## src/rtl/booth_mult_arbiter.sv

```systemverilog
// booth_mult_arbiter: round-robin arbiter in front of a shared signed radix-4 Booth
// multiplier. S1 is the operand register and S2 the response register, so each
// response is tagged with the id of the requester that issued it.
// Optional feature: define BOOTH_ARB_STATS_EN to add saturating per-requester grant
// counters on the stat_grants port.
module booth_mult_arbiter #(
    parameter int unsigned WIDTH   = 8,
    parameter int unsigned NUM_REQ = 4,
    localparam int unsigned ID_W   = $clog2(NUM_REQ)
) (
    input  logic                       clk,
    input  logic                       rst,
    input  logic [NUM_REQ-1:0]         req_valid,
    output logic [NUM_REQ-1:0]         req_ready,
    input  logic [NUM_REQ*WIDTH-1:0]   req_a,
    input  logic [NUM_REQ*WIDTH-1:0]   req_b,
    output logic                       resp_valid,
    input  logic                       resp_ready,
    output logic [2*WIDTH-1:0]         resp_product,
    output logic [ID_W-1:0]            resp_id
`ifdef BOOTH_ARB_STATS_EN
    ,
    output logic [NUM_REQ*16-1:0]      stat_grants
`endif
);

    localparam int unsigned PW = 2 * WIDTH;
    // Booth recoding needs an even multiplier width; odd widths get one extra sign bit.
    localparam int unsigned BW = WIDTH + (WIDTH % 2);
    localparam int unsigned ND = BW / 2;

    logic                     s1_valid;
    logic signed [WIDTH-1:0]  s1_a;
    logic signed [WIDTH-1:0]  s1_b;
    logic [ID_W-1:0]          s1_id;
    logic [ID_W-1:0]          rr_ptr;

    logic                     s2_free;
    logic                     s1_free;
    logic                     found;
    logic                     grant;
    logic [ID_W-1:0]          winner;
    logic signed [PW-1:0]     product;

    assign s2_free = !resp_valid || resp_ready;
    assign s1_free = !s1_valid || s2_free;
    assign grant   = !rst && s1_free && found;

    // Round-robin search starting at rr_ptr, wrapping at NUM_REQ.
    always_comb begin
        found  = 1'b0;
        winner = '0;
        for (int k = 0; k < int'(NUM_REQ); k++) begin
            int idx;
            idx = int'(rr_ptr) + k;
            if (idx >= int'(NUM_REQ)) begin
                idx = idx - int'(NUM_REQ);
            end
            if (!found && req_valid[idx]) begin
                found  = 1'b1;
                winner = ID_W'(idx);
            end
        end
    end

    // One-hot ready for the winner, only when S1 can take a new pair.
    always_comb begin
        req_ready = '0;
        for (int i = 0; i < int'(NUM_REQ); i++) begin
            req_ready[i] = grant && (winner == ID_W'(i));
        end
    end

    // Radix-4 Booth multiplier: one partial product per overlapping bit triplet of b.
    always_comb begin
        logic signed [PW-1:0] a_ext;
        logic signed [BW-1:0] b_se;
        logic [BW:0]          bx;
        logic signed [PW-1:0] pp;
        a_ext   = PW'(s1_a);
        b_se    = BW'(s1_b);
        bx      = {b_se, 1'b0};
        product = '0;
        for (int d = 0; d < int'(ND); d++) begin
            case (bx[2*d +: 3])
                3'b001, 3'b010: pp = a_ext;
                3'b011:         pp = a_ext <<< 1;
                3'b100:         pp = -(a_ext <<< 1);
                3'b101, 3'b110: pp = -a_ext;
                default:        pp = '0;
            endcase
            product = product + (pp <<< (2 * d));
        end
    end

    // Pipeline state: S2 drain/load, S1 load on grant, round-robin pointer update.
    always_ff @(posedge clk) begin
        if (rst) begin
            s1_valid     <= 1'b0;
            s1_a         <= '0;
            s1_b         <= '0;
            s1_id        <= '0;
            resp_valid   <= 1'b0;
            resp_product <= '0;
            resp_id      <= '0;
            rr_ptr       <= '0;
        end else begin
            if (s2_free) begin
                resp_valid <= s1_valid;
                if (s1_valid) begin
                    resp_product <= product;
                    resp_id      <= s1_id;
                end
            end
            if (s1_free) begin
                s1_valid <= grant;
            end
            if (grant) begin
                s1_a   <= req_a[winner*WIDTH +: WIDTH];
                s1_b   <= req_b[winner*WIDTH +: WIDTH];
                s1_id  <= winner;
                rr_ptr <= (winner == ID_W'(NUM_REQ - 1)) ? '0 : winner + 1'b1;
            end
        end
    end

`ifdef BOOTH_ARB_STATS_EN
    // Saturating grant counters, one 16-bit field per requester.
    always_ff @(posedge clk) begin
        if (rst) begin
            stat_grants <= '0;
        end else begin
            for (int i = 0; i < int'(NUM_REQ); i++) begin
                if (req_ready[i] && stat_grants[i*16 +: 16] != 16'hFFFF) begin
                    stat_grants[i*16 +: 16] <= stat_grants[i*16 +: 16] + 16'd1;
                end
            end
        end
    end
`endif

endmodule

```

## config.mk

```make
export PLATFORM = asap7
export DESIGN_NAME = booth_mult_arbiter
export DESIGN_NICKNAME = d
export VERILOG_FILES = /design/src/rtl/booth_mult_arbiter.sv
export SDC_FILE = /design/constraint.sdc
export NUM_CORES = 1
export LEC_CHECK = 0
export ABC_AREA = 1
export ABC_CLOCK_PERIOD_IN_PS = 720
export BUFFER_PORTS_ARGS = -buffer_cell BUFx2_ASAP7_75t_R
export CAP_MARGIN = 25
export CORE_MARGIN = 1.5
export CORE_UTILIZATION = 55
export CORNER = TC
export DETAILED_ROUTE_END_ITERATION = 6
export PLACE_DENSITY = 0.89
export RECOVER_POWER = 25
export SYNTH_ARGS = -nofsm -noshare
export SYNTH_HDL_FRONTEND = slang
export SYNTH_SLANG_ARGS = --single-unit
```

## constraint.sdc

```tcl
# times in ps, capacitances in fF
create_clock -name clk -period 720 [get_ports clk]
set_input_delay 144 -clock clk [delete_from_list [all_inputs] [get_ports clk]]
set_output_delay 144 -clock clk [all_outputs]
set_load 3 [all_outputs]
```

==> metrics.md, run 1 <==
| Metric | Value |
|---|---|
| All-Layer GR Usage | `0.0845` |
| Kind of critical path | `reg -> reg` |
| Startpoint types | `flip-flop` |
| DIE HEIGHT | `14.0 um` |
| Clock Tree Root | `BUFx4_ASAP7_75t_R` |
| Final instance count without filler cells | `750` |
| Run status | `completed` |
| Worst Path Buf+Inv | `2` |
| Wire length of the first global-routing pass | `2280 um` |
| Most frequent CP cell | `AOI21x1_ASAP7_75t_R` |
| Kind of cell adding the most delay to the critical path | `compound AO/OA/AOI/OAI gates` |
| WL final | `1370 um` |
| GPL Wtd Cong | `0.638` |
| Number of cells on the critical path | `18` |
| Mean post-synth cell area | `0.113 um2` |
| Half-perimeter wire length after placement | `1140 um` |
| Leading cell type in the layout, fill and taps excluded | `BUFx2_ASAP7_75t_R` |
| Sequence of cells on the critical path | `INVx1 > AND3x1 > AO32x1 > AO221x1 > FAx1 > XOR2x2 > AND3x1 > FAx1 > NOR2x1 > OA21x2 > NAND2x1 > AOI22x1 > AOI21x1 > OAI21x1 > INVx1 > AOI21x1 > AOI21x1 > AOI21x1` |
| Setup repair after global routing missed its margin | `false` |
| Number of sinks handled by clock tree synthesis | `40` |
| Setup WS pre-CTS | `98.4 ps` |
| M4 wire length | `202 um` |
| Final setup margin | `91.3 ps` |
| Area of the core region | `118 um2` |
| Post-route cell area | `75.1 um2` |
| Wirelength per Cell | `1.82 um` |
| Post-synthesis register bit count | `40` |
| Initial cell density of the core | `0.562` |
| Top-Level Pins | `94` |
| Number of global-route vias before repair | `4993` |
| Number of max-slew violations in the final report | `0` |
| Worst rel slew slack | `0.489` |
| Mapped Nets | `680` |
| Hold crit path type | `reg -> reg` |
| Slowest-stage cell, CP | `DFFHQNx1_ASAP7_75t_R` |
| Post-placement cell area | `73.9 um2` |
| Slew of the pin with the lowest slew margin | `163 ps` |
| Post-cts gate resize count | `0` |
| Number of warnings printed during yosys synthesis | `1` |
| Number of placement rows | `40` |
| FMAX | `1590 MHz` |
| Post-route DRC violation count | `0` |
| Clock tree skew after final layout | `4.03 ps` |
| Part of the cycle the worst path needs | `0.873` |
| Hold Buf Count CTS | `0` |
| H-tree levels | `2` |
| Proportion of layout cells with a drive suffix above 1 | `0.331` |
| Share of synthesized area occupied by flip-flops and latches | `0.175` |
| Crit path capture type | `flip-flop` |
| Area of the mapped netlist | `66.5 um2` |
| Summed negative setup slack over all endpoints | `0 ps` |
| Final setup viols | `0` |
| Number of I/O port buffers | `93` |
| Full die area | `196 um2` |
| Gate Count Post-Synth | `590` |
| Length in cells of the worst reg-to-reg path | `18` |
| GR Overflow Total | `0` |
| Layout overhead on the synthesized area | `12.8%` |
| Post-CTS Setup Inserts | `0` |
| Fin. Hold Viols | `0` |
| Number of filler cells placed in the layout | `589` |
| First-pass iteration count of the detailed router | `4` |
| Register clock-pin slew on the reported worst setup and hold paths | `28 ps` |
| TritonCTS Buffers | `5` |
| Via-per-instance ratio | `7.28` |
| Wire length on M2 | `459 um` |
| Total placed cells including tap cells | `742` |
| # Max-Cap Violations | `0` |
| Clock latency on the worst-skew pair | `59 ps` |
| Diodes inserted | `0` |
| Routed via count | `5459` |
| Final critical path time including I/O delays and setup | `629 ps` |
| Largest stage delay on the critical path | `92 ps` |
| Max Root-Sink Buffers | `2` |
| M3 routed WL | `643 um` |
| Pin count of the biggest net entering global routing | `41` |
| Max Fanout on Critical Path | `13` |
| Top library cells by usage in the layout, fill and taps aside | `BUFx2_ASAP7_75t_R (93), INVx1_ASAP7_75t_R (90), AOI21x1_ASAP7_75t_R (53)` |
| Cell count of the worst hold path | `1` |
| Number of DRC markers in iteration 0 | `289` |
| Distinct cells, synth | `35` |
| Data arrival at the endpoint of the critical path | `675 ps` |
| Antenna Violating Nets Remaining | `0` |
| Die width | `14.0 um` |
| Data required time at the worst endpoint | `766 ps` |
| Number of nets in the layout | `759` |
| Clock tree from TritonCTS | `built` |
cells in the mapped netlist:
cell type              n  area share
AND2x2_ASAP7_75t_R    26       0.034
AND3x1_ASAP7_75t_R    18       0.024
AO21x1_ASAP7_75t_R    46       0.060
AO221x1_ASAP7_75t_R   26       0.057
AO32x1_ASAP7_75t_R    18       0.032
AOI211x1_ASAP7_75t_R   4       0.011
AOI21x1_ASAP7_75t_R   53       0.093
AOI221x1_ASAP7_75t_R   1      0.0031
AOI22x1_ASAP7_75t_R    1      0.0022
BUFx2_ASAP7_75t_R     19       0.021
BUFx3_ASAP7_75t_R      2      0.0026
BUFx4f_ASAP7_75t_R     1      0.0018
BUFx6f_ASAP7_75t_R     2      0.0044
DFFHQNx1_ASAP7_75t_R  40        0.18
FAx1_ASAP7_75t_R      19       0.058
INVx1_ASAP7_75t_R     90       0.059
INVx2_ASAP7_75t_R      4      0.0035
INVx3_ASAP7_75t_R      1      0.0011
NAND2x1_ASAP7_75t_R   33       0.043
NAND2x2_ASAP7_75t_R    4      0.0088
NAND3x1_ASAP7_75t_R    4      0.0096
NOR2x1_ASAP7_75t_R    48       0.063
NOR2x2_ASAP7_75t_R     4      0.0088
NOR3x1_ASAP7_75t_R     1      0.0024
OA211x2_ASAP7_75t_R    3      0.0053
OA21x2_ASAP7_75t_R    47       0.072
OA22x2_ASAP7_75t_R     1      0.0022
OAI21x1_ASAP7_75t_R   38       0.067
OR2x2_ASAP7_75t_R      3      0.0039
OR2x6_ASAP7_75t_R      1      0.0026
OR3x1_ASAP7_75t_R      2      0.0026
OR3x2_ASAP7_75t_R      1      0.0015
OR4x1_ASAP7_75t_R      6      0.0092
XNOR2x2_ASAP7_75t_R    4      0.0096
XOR2x2_ASAP7_75t_R    19       0.046
cell families after synthesis:
family	after synthesis	synth area share
buffers and inverters	119	0.0933
DFF	40	0.175
xor gates and xnor gates	23	0.0554
AOI/OAI and AO/OA	238	0.404
adders and majority gates	19	0.0583
and+or+nand+nor	151	0.214
path summary, 6_finish.rpt:
path	start	end	slack [ps]
min	resp_product[3]	resp_product[3]	53
min reg2reg	resp_product[3]	resp_product[3]	53
max reg2reg	s1_b[3]	resp_product[15]	91
max	s1_b[3]	resp_product[15]	91
area by class of cell:
| type | count | area, um2 | area share |
|---|---|---|---|
| clock buffers | 6 | 0.948 | 0.0126 |
| flip-flops and latches | 40 | 11.7 | 0.155 |
| well taps | 80 | 2.33 | 0.0311 |
| inverters | 95 | 4.24 | 0.0565 |
| clock inverters | 2 | 0.190 | 0.00252 |
| multi-input cells | 431 | 48.7 | 0.648 |
| repair buffers | 96 | 7.04 | 0.0938 |
per-stage QoR:
step | hold slack, ps | util
2_1_floorplan | 51.4 | -
3_3_place_gp | 53.0 | 0.625
3_5_place_dp | 53.3 | 0.625
4_1_cts | 52.7 | 0.634
5_1_grt | 53.6 | 0.634
6_report | 52.6 | 0.634
state kept, by name, indices dropped and copies added (netlist names):
signal        cells
rr_ptr            2
s1_id             2
s1_valid          1
s1_a              8
s1_b              8
resp_product     16
resp_valid        1
resp_id           2
layer usage:
| layer | GRT usage | part of all wire | vias up |
|---|---|---|---|
| M1 | - | - | 2146 |
| M2 | 0.189 | 0.34 | 2771 |
| M3 | 0.168 | 0.47 | 459 |
| M4 | 0.0328 | 0.15 | 79 |
| M5 | 0.0221 | 0.043 | 4 |
| M6 | 0 | 0.0015 | 0 |
| M7 | 0 | 0 | - |
Power of run 1 is left out: the tool's default activity adds up to more than one toggle a clock period on the data nets, which glitch-free logic cannot reach.
==> inputs of run 2 (changes only) <==
--- a/config.mk
+++ b/config.mk
@@ -5,15 +5,14 @@
 export SDC_FILE = /design/constraint.sdc
 export NUM_CORES = 1
 export LEC_CHECK = 0
-export ABC_AREA = 1
+export ABC_AREA = 0
 export ABC_CLOCK_PERIOD_IN_PS = 720
 export BUFFER_PORTS_ARGS = -buffer_cell BUFx2_ASAP7_75t_R
 export CAP_MARGIN = 25
-export CORE_MARGIN = 1.5
 export CORE_UTILIZATION = 55
 export CORNER = TC
 export DETAILED_ROUTE_END_ITERATION = 6
-export PLACE_DENSITY = 0.89
+export PLACE_DENSITY = 0.88
 export RECOVER_POWER = 25
 export SYNTH_ARGS = -nofsm -noshare
 export SYNTH_HDL_FRONTEND = slang
==> run 2 against run 1 <==
  * Core utilization is 0.99 points lower
  * Flip-flop and latch count did not move
  * Die area is 7.9% lower
  * Non-clock buffer count grew 25
  * Area after synthesis grew 8.1%
  * Worst hold slack improved by 1.9 ps
  * Synthesized cell count is 7.8% higher
  * Maximum frequency is 10% lower
  * Count of clock-buffer cells in the layout grew 1
==> metrics.md, run 2 <==
| Metric | Value |
|---|---|
| Run status | `completed (unchanged)` |
| FF-to-FF Start | `s1_a[0] (was s1_b[3])` |
| Number of placement rows | `42 (was 40)` |
| Number of global-route vias before repair | `5925 (was 4993)` |
| GR Overflow Total | `0 (unchanged)` |
| Share of synthesized area occupied by flip-flops and latches | `0.162 (was 0.175)` |
| Mean post-synth cell area | `0.113 um2 (about the same)` |
| Number of warnings printed during yosys synthesis | `1 (unchanged)` |
| Part of the cycle the worst path needs | `0.972 (was 0.873)` |
| Cell types occupying the most area after synthesis | `DFFHQNx1_ASAP7_75t_R (16%), AO21x1_ASAP7_75t_R (9.1%), AND2x2_ASAP7_75t_R (7.7%) (was DFFHQNx1_ASAP7_75t_R (18%), AOI21x1_ASAP7_75t_R (9.3%), OA21x2_ASAP7_75t_R (7.2%))` |
| Clock tree skew after final layout | `5.22 ps (was 4.03 ps)` |
| Library cell with the highest instance count after synthesis | `AO21x1_ASAP7_75t_R (was INVx1_ASAP7_75t_R)` |
| Timing startpoint of the critical path | `s1_a[0] (was s1_b[3])` |
| Die width | `13.4 um (was 14.0 um)` |
| Most frequently used flop master after synthesis | `DFFHQNx1_ASAP7_75t_R (unchanged)` |
| Fin. Hold Viols | `0 (unchanged)` |
| Setup repair after global routing missed its margin | `false (unchanged)` |
| Fin Hold WS | `54.4 ps (was 52.6 ps)` |
| Area of the core region | `129 um2 (was 118 um2)` |
| Post-synth top cells | `AO21x1_ASAP7_75t_R (75), INVx1_ASAP7_75t_R (67), AND2x2_ASAP7_75t_R (63), BUFx2_ASAP7_75t_R (40), DFFHQNx1_ASAP7_75t_R (40) (was INVx1_ASAP7_75t_R (90), AOI21x1_ASAP7_75t_R (53), NOR2x1_ASAP7_75t_R (48), OA21x2_ASAP7_75t_R (47), AO21x1_ASAP7_75t_R (46))` |
| Summed negative setup slack over all endpoints | `0 ps (unchanged)` |
| FMAX | `1430 MHz (was 1590 MHz)` |
| WL final | `1710 um (was 1370 um)` |
| M4 wire length | `223 um (was 202 um)` |
| # Max-Cap Violations | `0 (unchanged)` |
| Layer carrying the most global-route usage | `M3 (was M2)` |
| Post-synthesis register bit count | `40 (unchanged)` |
| Mapped Nets | `726 (was 680)` |
| Largest registers ranked by flip-flop count | `resp_product x16, s1_a x8, s1_b x8 (unchanged)` |
| Gate Count Post-Synth | `636 (was 590)` |
| Clock latency on the worst-skew pair | `59 ps (about the same)` |
| M2 demand-to-capacity share in global routing | `0.234 (was 0.189)` |
| Number of DRC markers in iteration 0 | `187 (was 289)` |
| Number of nets in the layout | `805 (was 759)` |
| Final setup viols | `0 (unchanged)` |
| Final setup margin | `19.9 ps (was 91.3 ps)` |
| Register bank with the most flops | `resp_product (unchanged)` |
| Async set-or-reset flop fraction in the synthesized netlist | `0 (unchanged)` |
| Clock tree from TritonCTS | `built (unchanged)` |
| Max Fanout on Critical Path | `8 (was 13)` |
| Kind of critical path | `reg -> reg (unchanged)` |
| Pin count of the biggest net entering global routing | `35 (was 41)` |
| Post-route DRC violation count | `0 (unchanged)` |
| Post-cts gate resize count | `0 (unchanged)` |
| Area of the mapped netlist | `72.0 um2 (was 66.5 um2)` |
| Full die area | `181 um2 (was 196 um2)` |
| GPL Wtd Cong | `0.694 (was 0.638)` |
| Layout overhead on the synthesized area | `12.1% (was 12.8%)` |
| Diodes inserted | `0 (unchanged)` |
| Proportion of layout cells with a drive suffix above 1 | `0.447 (was 0.331)` |
| Max IR drop VDD | `2820 uV` |
| H-tree levels | `2 (unchanged)` |
| Startpoint types | `flip-flop (unchanged)` |
| Wire length on M2 | `514 um (was 459 um)` |
| Hold Buf Count CTS | `0 (unchanged)` |
| Share of the core filled with cells in the final layout | `0.624 (was 0.634)` |
| Final critical path time including I/O delays and setup | `700 ps (was 629 ps)` |
| Largest register FFs | `16 (unchanged)` |
| Distinct cells, synth | `45 (was 35)` |
| DIE HEIGHT | `13.4 um (was 14.0 um)` |
| Total placed cells including tap cells | `791 (was 742)` |
| Register clock-pin slew on the reported worst setup and hold paths | `28 ps (about the same)` |
| Worst Min Path Start | `s1_id[0] (was resp_product[3])` |
| Initial cell density of the core | `0.557 (was 0.562)` |
| Top library cells by usage in the layout, fill and taps aside | `BUFx2_ASAP7_75t_R (94), AO21x1_ASAP7_75t_R (75), INVx1_ASAP7_75t_R (67) (was BUFx2_ASAP7_75t_R (93), INVx1_ASAP7_75t_R (90), AOI21x1_ASAP7_75t_R (53))` |
| Hold crit path type | `reg -> reg (unchanged)` |
| Data required time at the worst endpoint | `765 ps (was 766 ps)` |
| Power per standard cell area | `8700 nW/um2` |
| M3 Use GR | `0.256 (was 0.168)` |
| Final instance count without filler cells | `800 (was 750)` |
| Cell leakage power | `65.7 nW` |
| Setup WS pre-CTS | `27.3 ps (was 98.4 ps)` |
| TritonCTS Buffers | `5 (unchanged)` |
| Post-CTS Setup Inserts | `0 (unchanged)` |
| Number of max-slew violations in the final report | `0 (unchanged)` |
| Synth top area share | `0.162 (was 0.175)` |
| Cell type with the highest aggregate area in the netlist | `DFFHQNx1_ASAP7_75t_R (unchanged)` |
| All-Layer GR Usage | `0.116 (was 0.0845)` |
| Max Root-Sink Buffers | `2 (unchanged)` |
| Top-Level Pins | `94 (unchanged)` |
| Crit path capture type | `flip-flop (unchanged)` |
| Routed via count | `6214 (was 5459)` |
| Wirelength per Cell | `2.14 um (was 1.82 um)` |
| M3 routed WL | `897 um (was 643 um)` |
| Number of I/O port buffers | `93 (unchanged)` |
| Clock Tree Root | `BUFx4_ASAP7_75t_R (unchanged)` |
| Global-route track usage on M4 | `0.0362 (was 0.0328)` |
| Worst rel slew slack | `0.449 (was 0.489)` |
| Data arrival at the endpoint of the critical path | `745 ps (was 675 ps)` |
| Leading cell type in the layout, fill and taps excluded | `BUFx2_ASAP7_75t_R (unchanged)` |
| Number of sinks handled by clock tree synthesis | `40 (unchanged)` |
| Antenna Violating Nets Remaining | `0 (unchanged)` |
| First-pass iteration count of the detailed router | `4 (unchanged)` |
| Half-perimeter wire length after placement | `1400 um (was 1140 um)` |
| Wire length of the first global-routing pass | `2750 um (was 2280 um)` |
| Via-per-instance ratio | `7.77 (was 7.28)` |
| Slew of the pin with the lowest slew margin | `176 ps (was 163 ps)` |
-- run 2: layout make-up --
| type | instances | area, um2 |
|---|---|---|
| well taps | 84 | 2.45 |
| clock inverters | 1 | 0.117 |
| multi-input cells | 479 | 53.2 |
| clock buffers | 7 | 0.831 |
| inverters | 68 | 2.99 |
| repair buffers | 121 | 9.39 |
| flip-flops and latches | 40 | 11.7 |
| fillers | 631 | 48.5 |
-- run 2: per-layer routing --
metal  vias up  part of all wire
M5           0             0.043
M1        2350                 -
M7           -                 0
M2        3225              0.30
M6           0                 0
M4          85              0.13
M3         554              0.52
-- run 2: cell families after synthesis --
kind of cell | share of synthesized area
buf+inv | 0.0981
simple gates | 0.253
flops | 0.162
fa+ha+maj | 0.0703
compound gates | 0.347
xor+xnor | 0.0691
-- run 2: worst paths after layout --
check / slack (ps) / cells past startpoint / endpoint
min reg2reg: 54 / 1 / s1_id[0]
max: 20 / 16 / resp_product[14]
max reg2reg: 20 / 16 / resp_product[14]
min: 54 / 1 / s1_id[0]
-- run 2: report_power, final --
group | internal (mW) | switching (mW)
Sequential | 0.0890 | 0.0102
Combinational | 0.287 | 0.269
Clock | 0.0219 | 0.0241
Total | 0.398 | 0.304
-- run 2: metrics by stage --
stage / power, mW / instance area (um2)
detailed placement: 0.654 / 79.5
global placement: 0.642 / 79.5
global route: 0.725 / 80.7
CTS: 0.698 / 80.5
floorplan: 0.593 / 72.0
finish: 0.702 / 80.7
-- run 2: critical path: stages (launching register included) --
cell and delay (ps):
DFFHQNx1_ASAP7_75t_R 71, AND4x2_ASAP7_75t_R 61, AND3x1_ASAP7_75t_R 41, XNOR2x2_ASAP7_75t_R 46
AO32x1_ASAP7_75t_R 34, AO21x1_ASAP7_75t_R 28, FAx1_ASAP7_75t_R 40, INVx1_ASAP7_75t_R 21
FAx1_ASAP7_75t_R 94, AND2x2_ASAP7_75t_R 47, OR4x1_ASAP7_75t_R 35, AO21x1_ASAP7_75t_R 26
OA211x2_ASAP7_75t_R 37, MAJx2_ASAP7_75t_R 29, XNOR2x2_ASAP7_75t_R 29, XNOR2x2_ASAP7_75t_R 35
AOI21x1_ASAP7_75t_R 11
No activity file was read; power rests on OpenSTA's default activity.
==> inputs of run 3 (changes only) <==
--- a/config.mk
+++ b/config.mk
@@ -5,14 +5,16 @@
 export SDC_FILE = /design/constraint.sdc
 export NUM_CORES = 1
 export LEC_CHECK = 0
-export ABC_AREA = 0
+export ABC_AREA = 1
 export ABC_CLOCK_PERIOD_IN_PS = 720
 export BUFFER_PORTS_ARGS = -buffer_cell BUFx2_ASAP7_75t_R
 export CAP_MARGIN = 25
-export CORE_UTILIZATION = 55
+export CELL_PAD_IN_SITES_DETAIL_PLACEMENT = 2
+export CELL_PAD_IN_SITES_GLOBAL_PLACEMENT = 2
+export CORE_UTILIZATION = 36
 export CORNER = TC
 export DETAILED_ROUTE_END_ITERATION = 6
-export PLACE_DENSITY = 0.88
+export PLACE_DENSITY = 0.93
 export RECOVER_POWER = 25
 export SYNTH_ARGS = -nofsm -noshare
 export SYNTH_HDL_FRONTEND = slang
==> run 3 against run 2 <==
  * Global-route usage decreased by 3.0 points
  * Flip-flop and latch count unchanged
  * Register-to-register slack improved by 70 ps
  * Count of clock-buffer cells in the layout is 1 lower
  * Setup slack improved by 70 ps
  * Via count fell by 12%
  * Design area down 6.5%
  * Clock skew is 0.37 ps lower
  * Critical endpoint is now resp_product[15]
==> metrics.md, run 3 (same netlist as run 1, synthesis figures left out) <==
| Metric | Value |
|---|---|
| Final setup viols | `0 (unchanged)` |
| Clock tree from TritonCTS | `built (unchanged)` |
| WL final | `1670 um (was 1710 um)` |
| Diodes inserted | `0 (unchanged)` |
| Number of DRC markers in iteration 0 | `133 (was 187)` |
| Half-perimeter wire length after placement | `1410 um (was 1400 um)` |
| Die width | `15.6 um (was 13.4 um)` |
| Most frequent CP cell | `AOI21x1_ASAP7_75t_R (was XNOR2x2_ASAP7_75t_R)` |
| Max Fanout on Critical Path | `13 (was 8)` |
| Clock latency on the worst-skew pair | `60 ps (was 59 ps)` |
| Register bank with the most flops | `resp_product (unchanged)` |
| Number of filler cells placed in the layout | `1208 (was 631)` |
| Post-cts gate resize count | `0 (unchanged)` |
| Proportion of layout cells with a drive suffix above 1 | `0.332 (was 0.447)` |
| All-Layer GR Usage | `0.0856 (was 0.116)` |
| Top library cells by usage in the layout, fill and taps aside | `BUFx2_ASAP7_75t_R (93), INVx1_ASAP7_75t_R (90), AOI21x1_ASAP7_75t_R (53) (was BUFx2_ASAP7_75t_R (94), AO21x1_ASAP7_75t_R (75), INVx1_ASAP7_75t_R (67))` |
| Number of global-route vias before repair | `5635 (was 5925)` |
| Largest registers ranked by flip-flop count | `resp_product x16, s1_a x8, s1_b x8 (unchanged)` |
| Post-route DRC violation count | `0 (unchanged)` |
| DIE HEIGHT | `15.6 um (was 13.4 um)` |
| Largest stage delay on the critical path | `93 ps (was 94 ps)` |
| Worst Path Buf+Inv | `2 (was 1)` |
| Part of the cycle the worst path needs | `0.875 (was 0.972)` |
| Clock Tree Root | `BUFx4_ASAP7_75t_R (unchanged)` |
| Startpoint types | `flip-flop (unchanged)` |
| Footprint of the flip-flops and latches | `11.7 um2 (unchanged)` |
| H-tree levels | `2 (unchanged)` |
| Initial cell density of the core | `0.364 (was 0.557)` |
| Wire length of the first global-routing pass | `2760 um (was 2750 um)` |
| Area of combinational cells with multiple inputs | `48.7 um2 (was 53.2 um2)` |
| Slew of the pin with the lowest slew margin | `173 ps (was 176 ps)` |
| Worst rel slew slack | `0.459 (was 0.449)` |
| Fin. Hold Viols | `0 (unchanged)` |
| Max Root-Sink Buffers | `2 (unchanged)` |
| GR Overflow Total | `0 (unchanged)` |
| Number of placement rows | `50 (was 42)` |
| Area of the core region | `183 um2 (was 129 um2)` |
| Top-Level Pins | `94 (unchanged)` |
| TritonCTS Buffers | `5 (unchanged)` |
| Full die area | `243 um2 (was 181 um2)` |
| Number of I/O port buffers | `93 (unchanged)` |
| Crit path capture type | `flip-flop (unchanged)` |
| Antenna Violating Nets Remaining | `0 (unchanged)` |
| # Max-Cap Violations | `0 (unchanged)` |
| Largest register FFs | `16 (unchanged)` |
| Clock tree skew after final layout | `4.86 ps (was 5.22 ps)` |
| First-pass iteration count of the detailed router | `4 (unchanged)` |
| Routed via count | `5458 (was 6214)` |
| Post-CTS Setup Inserts | `0 (unchanged)` |
| Final critical path time including I/O delays and setup | `630 ps (was 700 ps)` |
| Summed negative setup slack over all endpoints | `0 ps (unchanged)` |
| Number of max-slew violations in the final report | `0 (unchanged)` |
| Wirelength per Cell | `2.16 um (was 2.14 um)` |
| Data arrival at the endpoint of the critical path | `680 ps (was 745 ps)` |
| Number of nets in the layout | `760 (was 805)` |
| Run status | `completed (unchanged)` |
| Sequence of cells on the critical path | `INVx1 > AND3x1 > AO32x1 > AO221x1 > FAx1 > XOR2x2 > AND3x1 > FAx1 > NOR2x1 > OA21x2 > NAND2x1 > AOI22x1 > AOI21x1 > OAI21x1 > INVx1 > AOI21x1 > AOI21x1 > AOI21x1 (was AND4x2 > AND3x1 > XNOR2x2 > AO32x1 > AO21x1 > FAx1 > INVx1 > FAx1 > AND2x2 > OR4x1 > AO21x1 > OA211x2 > MAJx2 > XNOR2x2 > XNOR2x2 > AOI21x1)` |
| FMAX | `1590 MHz (was 1430 MHz)` |
| Via-per-instance ratio | `7.08 (was 7.77)` |
| GPL Wtd Cong | `0.615 (was 0.694)` |
| Hold crit path type | `reg -> reg (unchanged)` |
| Kind of critical path | `reg -> reg (unchanged)` |
| Leading cell type in the layout, fill and taps excluded | `BUFx2_ASAP7_75t_R (unchanged)` |
| Hold Buf Count CTS | `0 (unchanged)` |
| Slowest-stage cell, CP | `DFFHQNx1_ASAP7_75t_R (was FAx1_ASAP7_75t_R)` |
| Register clock-pin slew on the reported worst setup and hold paths | `28 ps (about the same)` |
| Data required time at the worst endpoint | `770 ps (was 765 ps)` |
| Layout overhead on the synthesized area | `13.3% (was 12.1%)` |
| Kind of cell adding the most delay to the critical path | `compound AO/OA/AOI/OAI gates (was simple AND/OR/NAND/NOR gates)` |
| Number of sinks handled by clock tree synthesis | `40 (unchanged)` |
| Pin count of the biggest net entering global routing | `41 (was 35)` |
| Setup repair after global routing missed its margin | `false (unchanged)` |
## run 3: changes by cell type in the layout (fill, tap and decap cells not counted), sizes merged, moves of 28 or more
| cell | delta |
|---|---|
| AND2 | -37 |
| AO21 | -29 |
| AOI21 | +37 |
| INV | +28 |
| OR3 | -28 |
## run 3: final cells by class
class / instances / area share
repair buffers: 97 / 0.0945
clock inverters: 2 / 0.00232
well taps: 100 / 0.0387
inverters: 95 / 0.0563
multi-input cells: 431 / 0.645
flip-flops and latches: 40 / 0.155
clock buffers: 6 / 0.00831
## run 3: per-layer routing
layer	vias to the layer above	share of wire	wire length (um)	track usage
M4	59	0.095	158	0.0237
M3	329	0.51	850	0.185
M2	2923	0.37	609	0.183
M5	0	0.029	49	0.0213
M1	2147	-	-	-
M6	0	0	0	0
M7	-	0	0	0
## run 3: metrics by stage
step	hold WS (ps)	setup WS (ps)	std cells	cell area [um2]	util
final	52.8	90.3	771	75.4	0.412
after global placement	53.2	109	763	74.6	0.408
after detailed placement	53.3	93.4	763	74.6	0.408
after floorplan	51.4	150	590	66.5	-
after CTS	53.0	93.6	771	75.4	0.412
after global routing	56.2	61.4	771	75.4	0.412
## run 3: path summary, 6_finish.rpt
path                        start                to  slack, ps  cells past startpoint
setup / recovery          s1_b[3]  resp_product[15]         90                     18
hold / removal    resp_product[6]   resp_product[6]         53                      1
setup reg to reg          s1_b[3]  resp_product[15]         90                     18
hold reg to reg   resp_product[6]   resp_product[6]         53                      1
Power of run 3 is left out for the same reason.
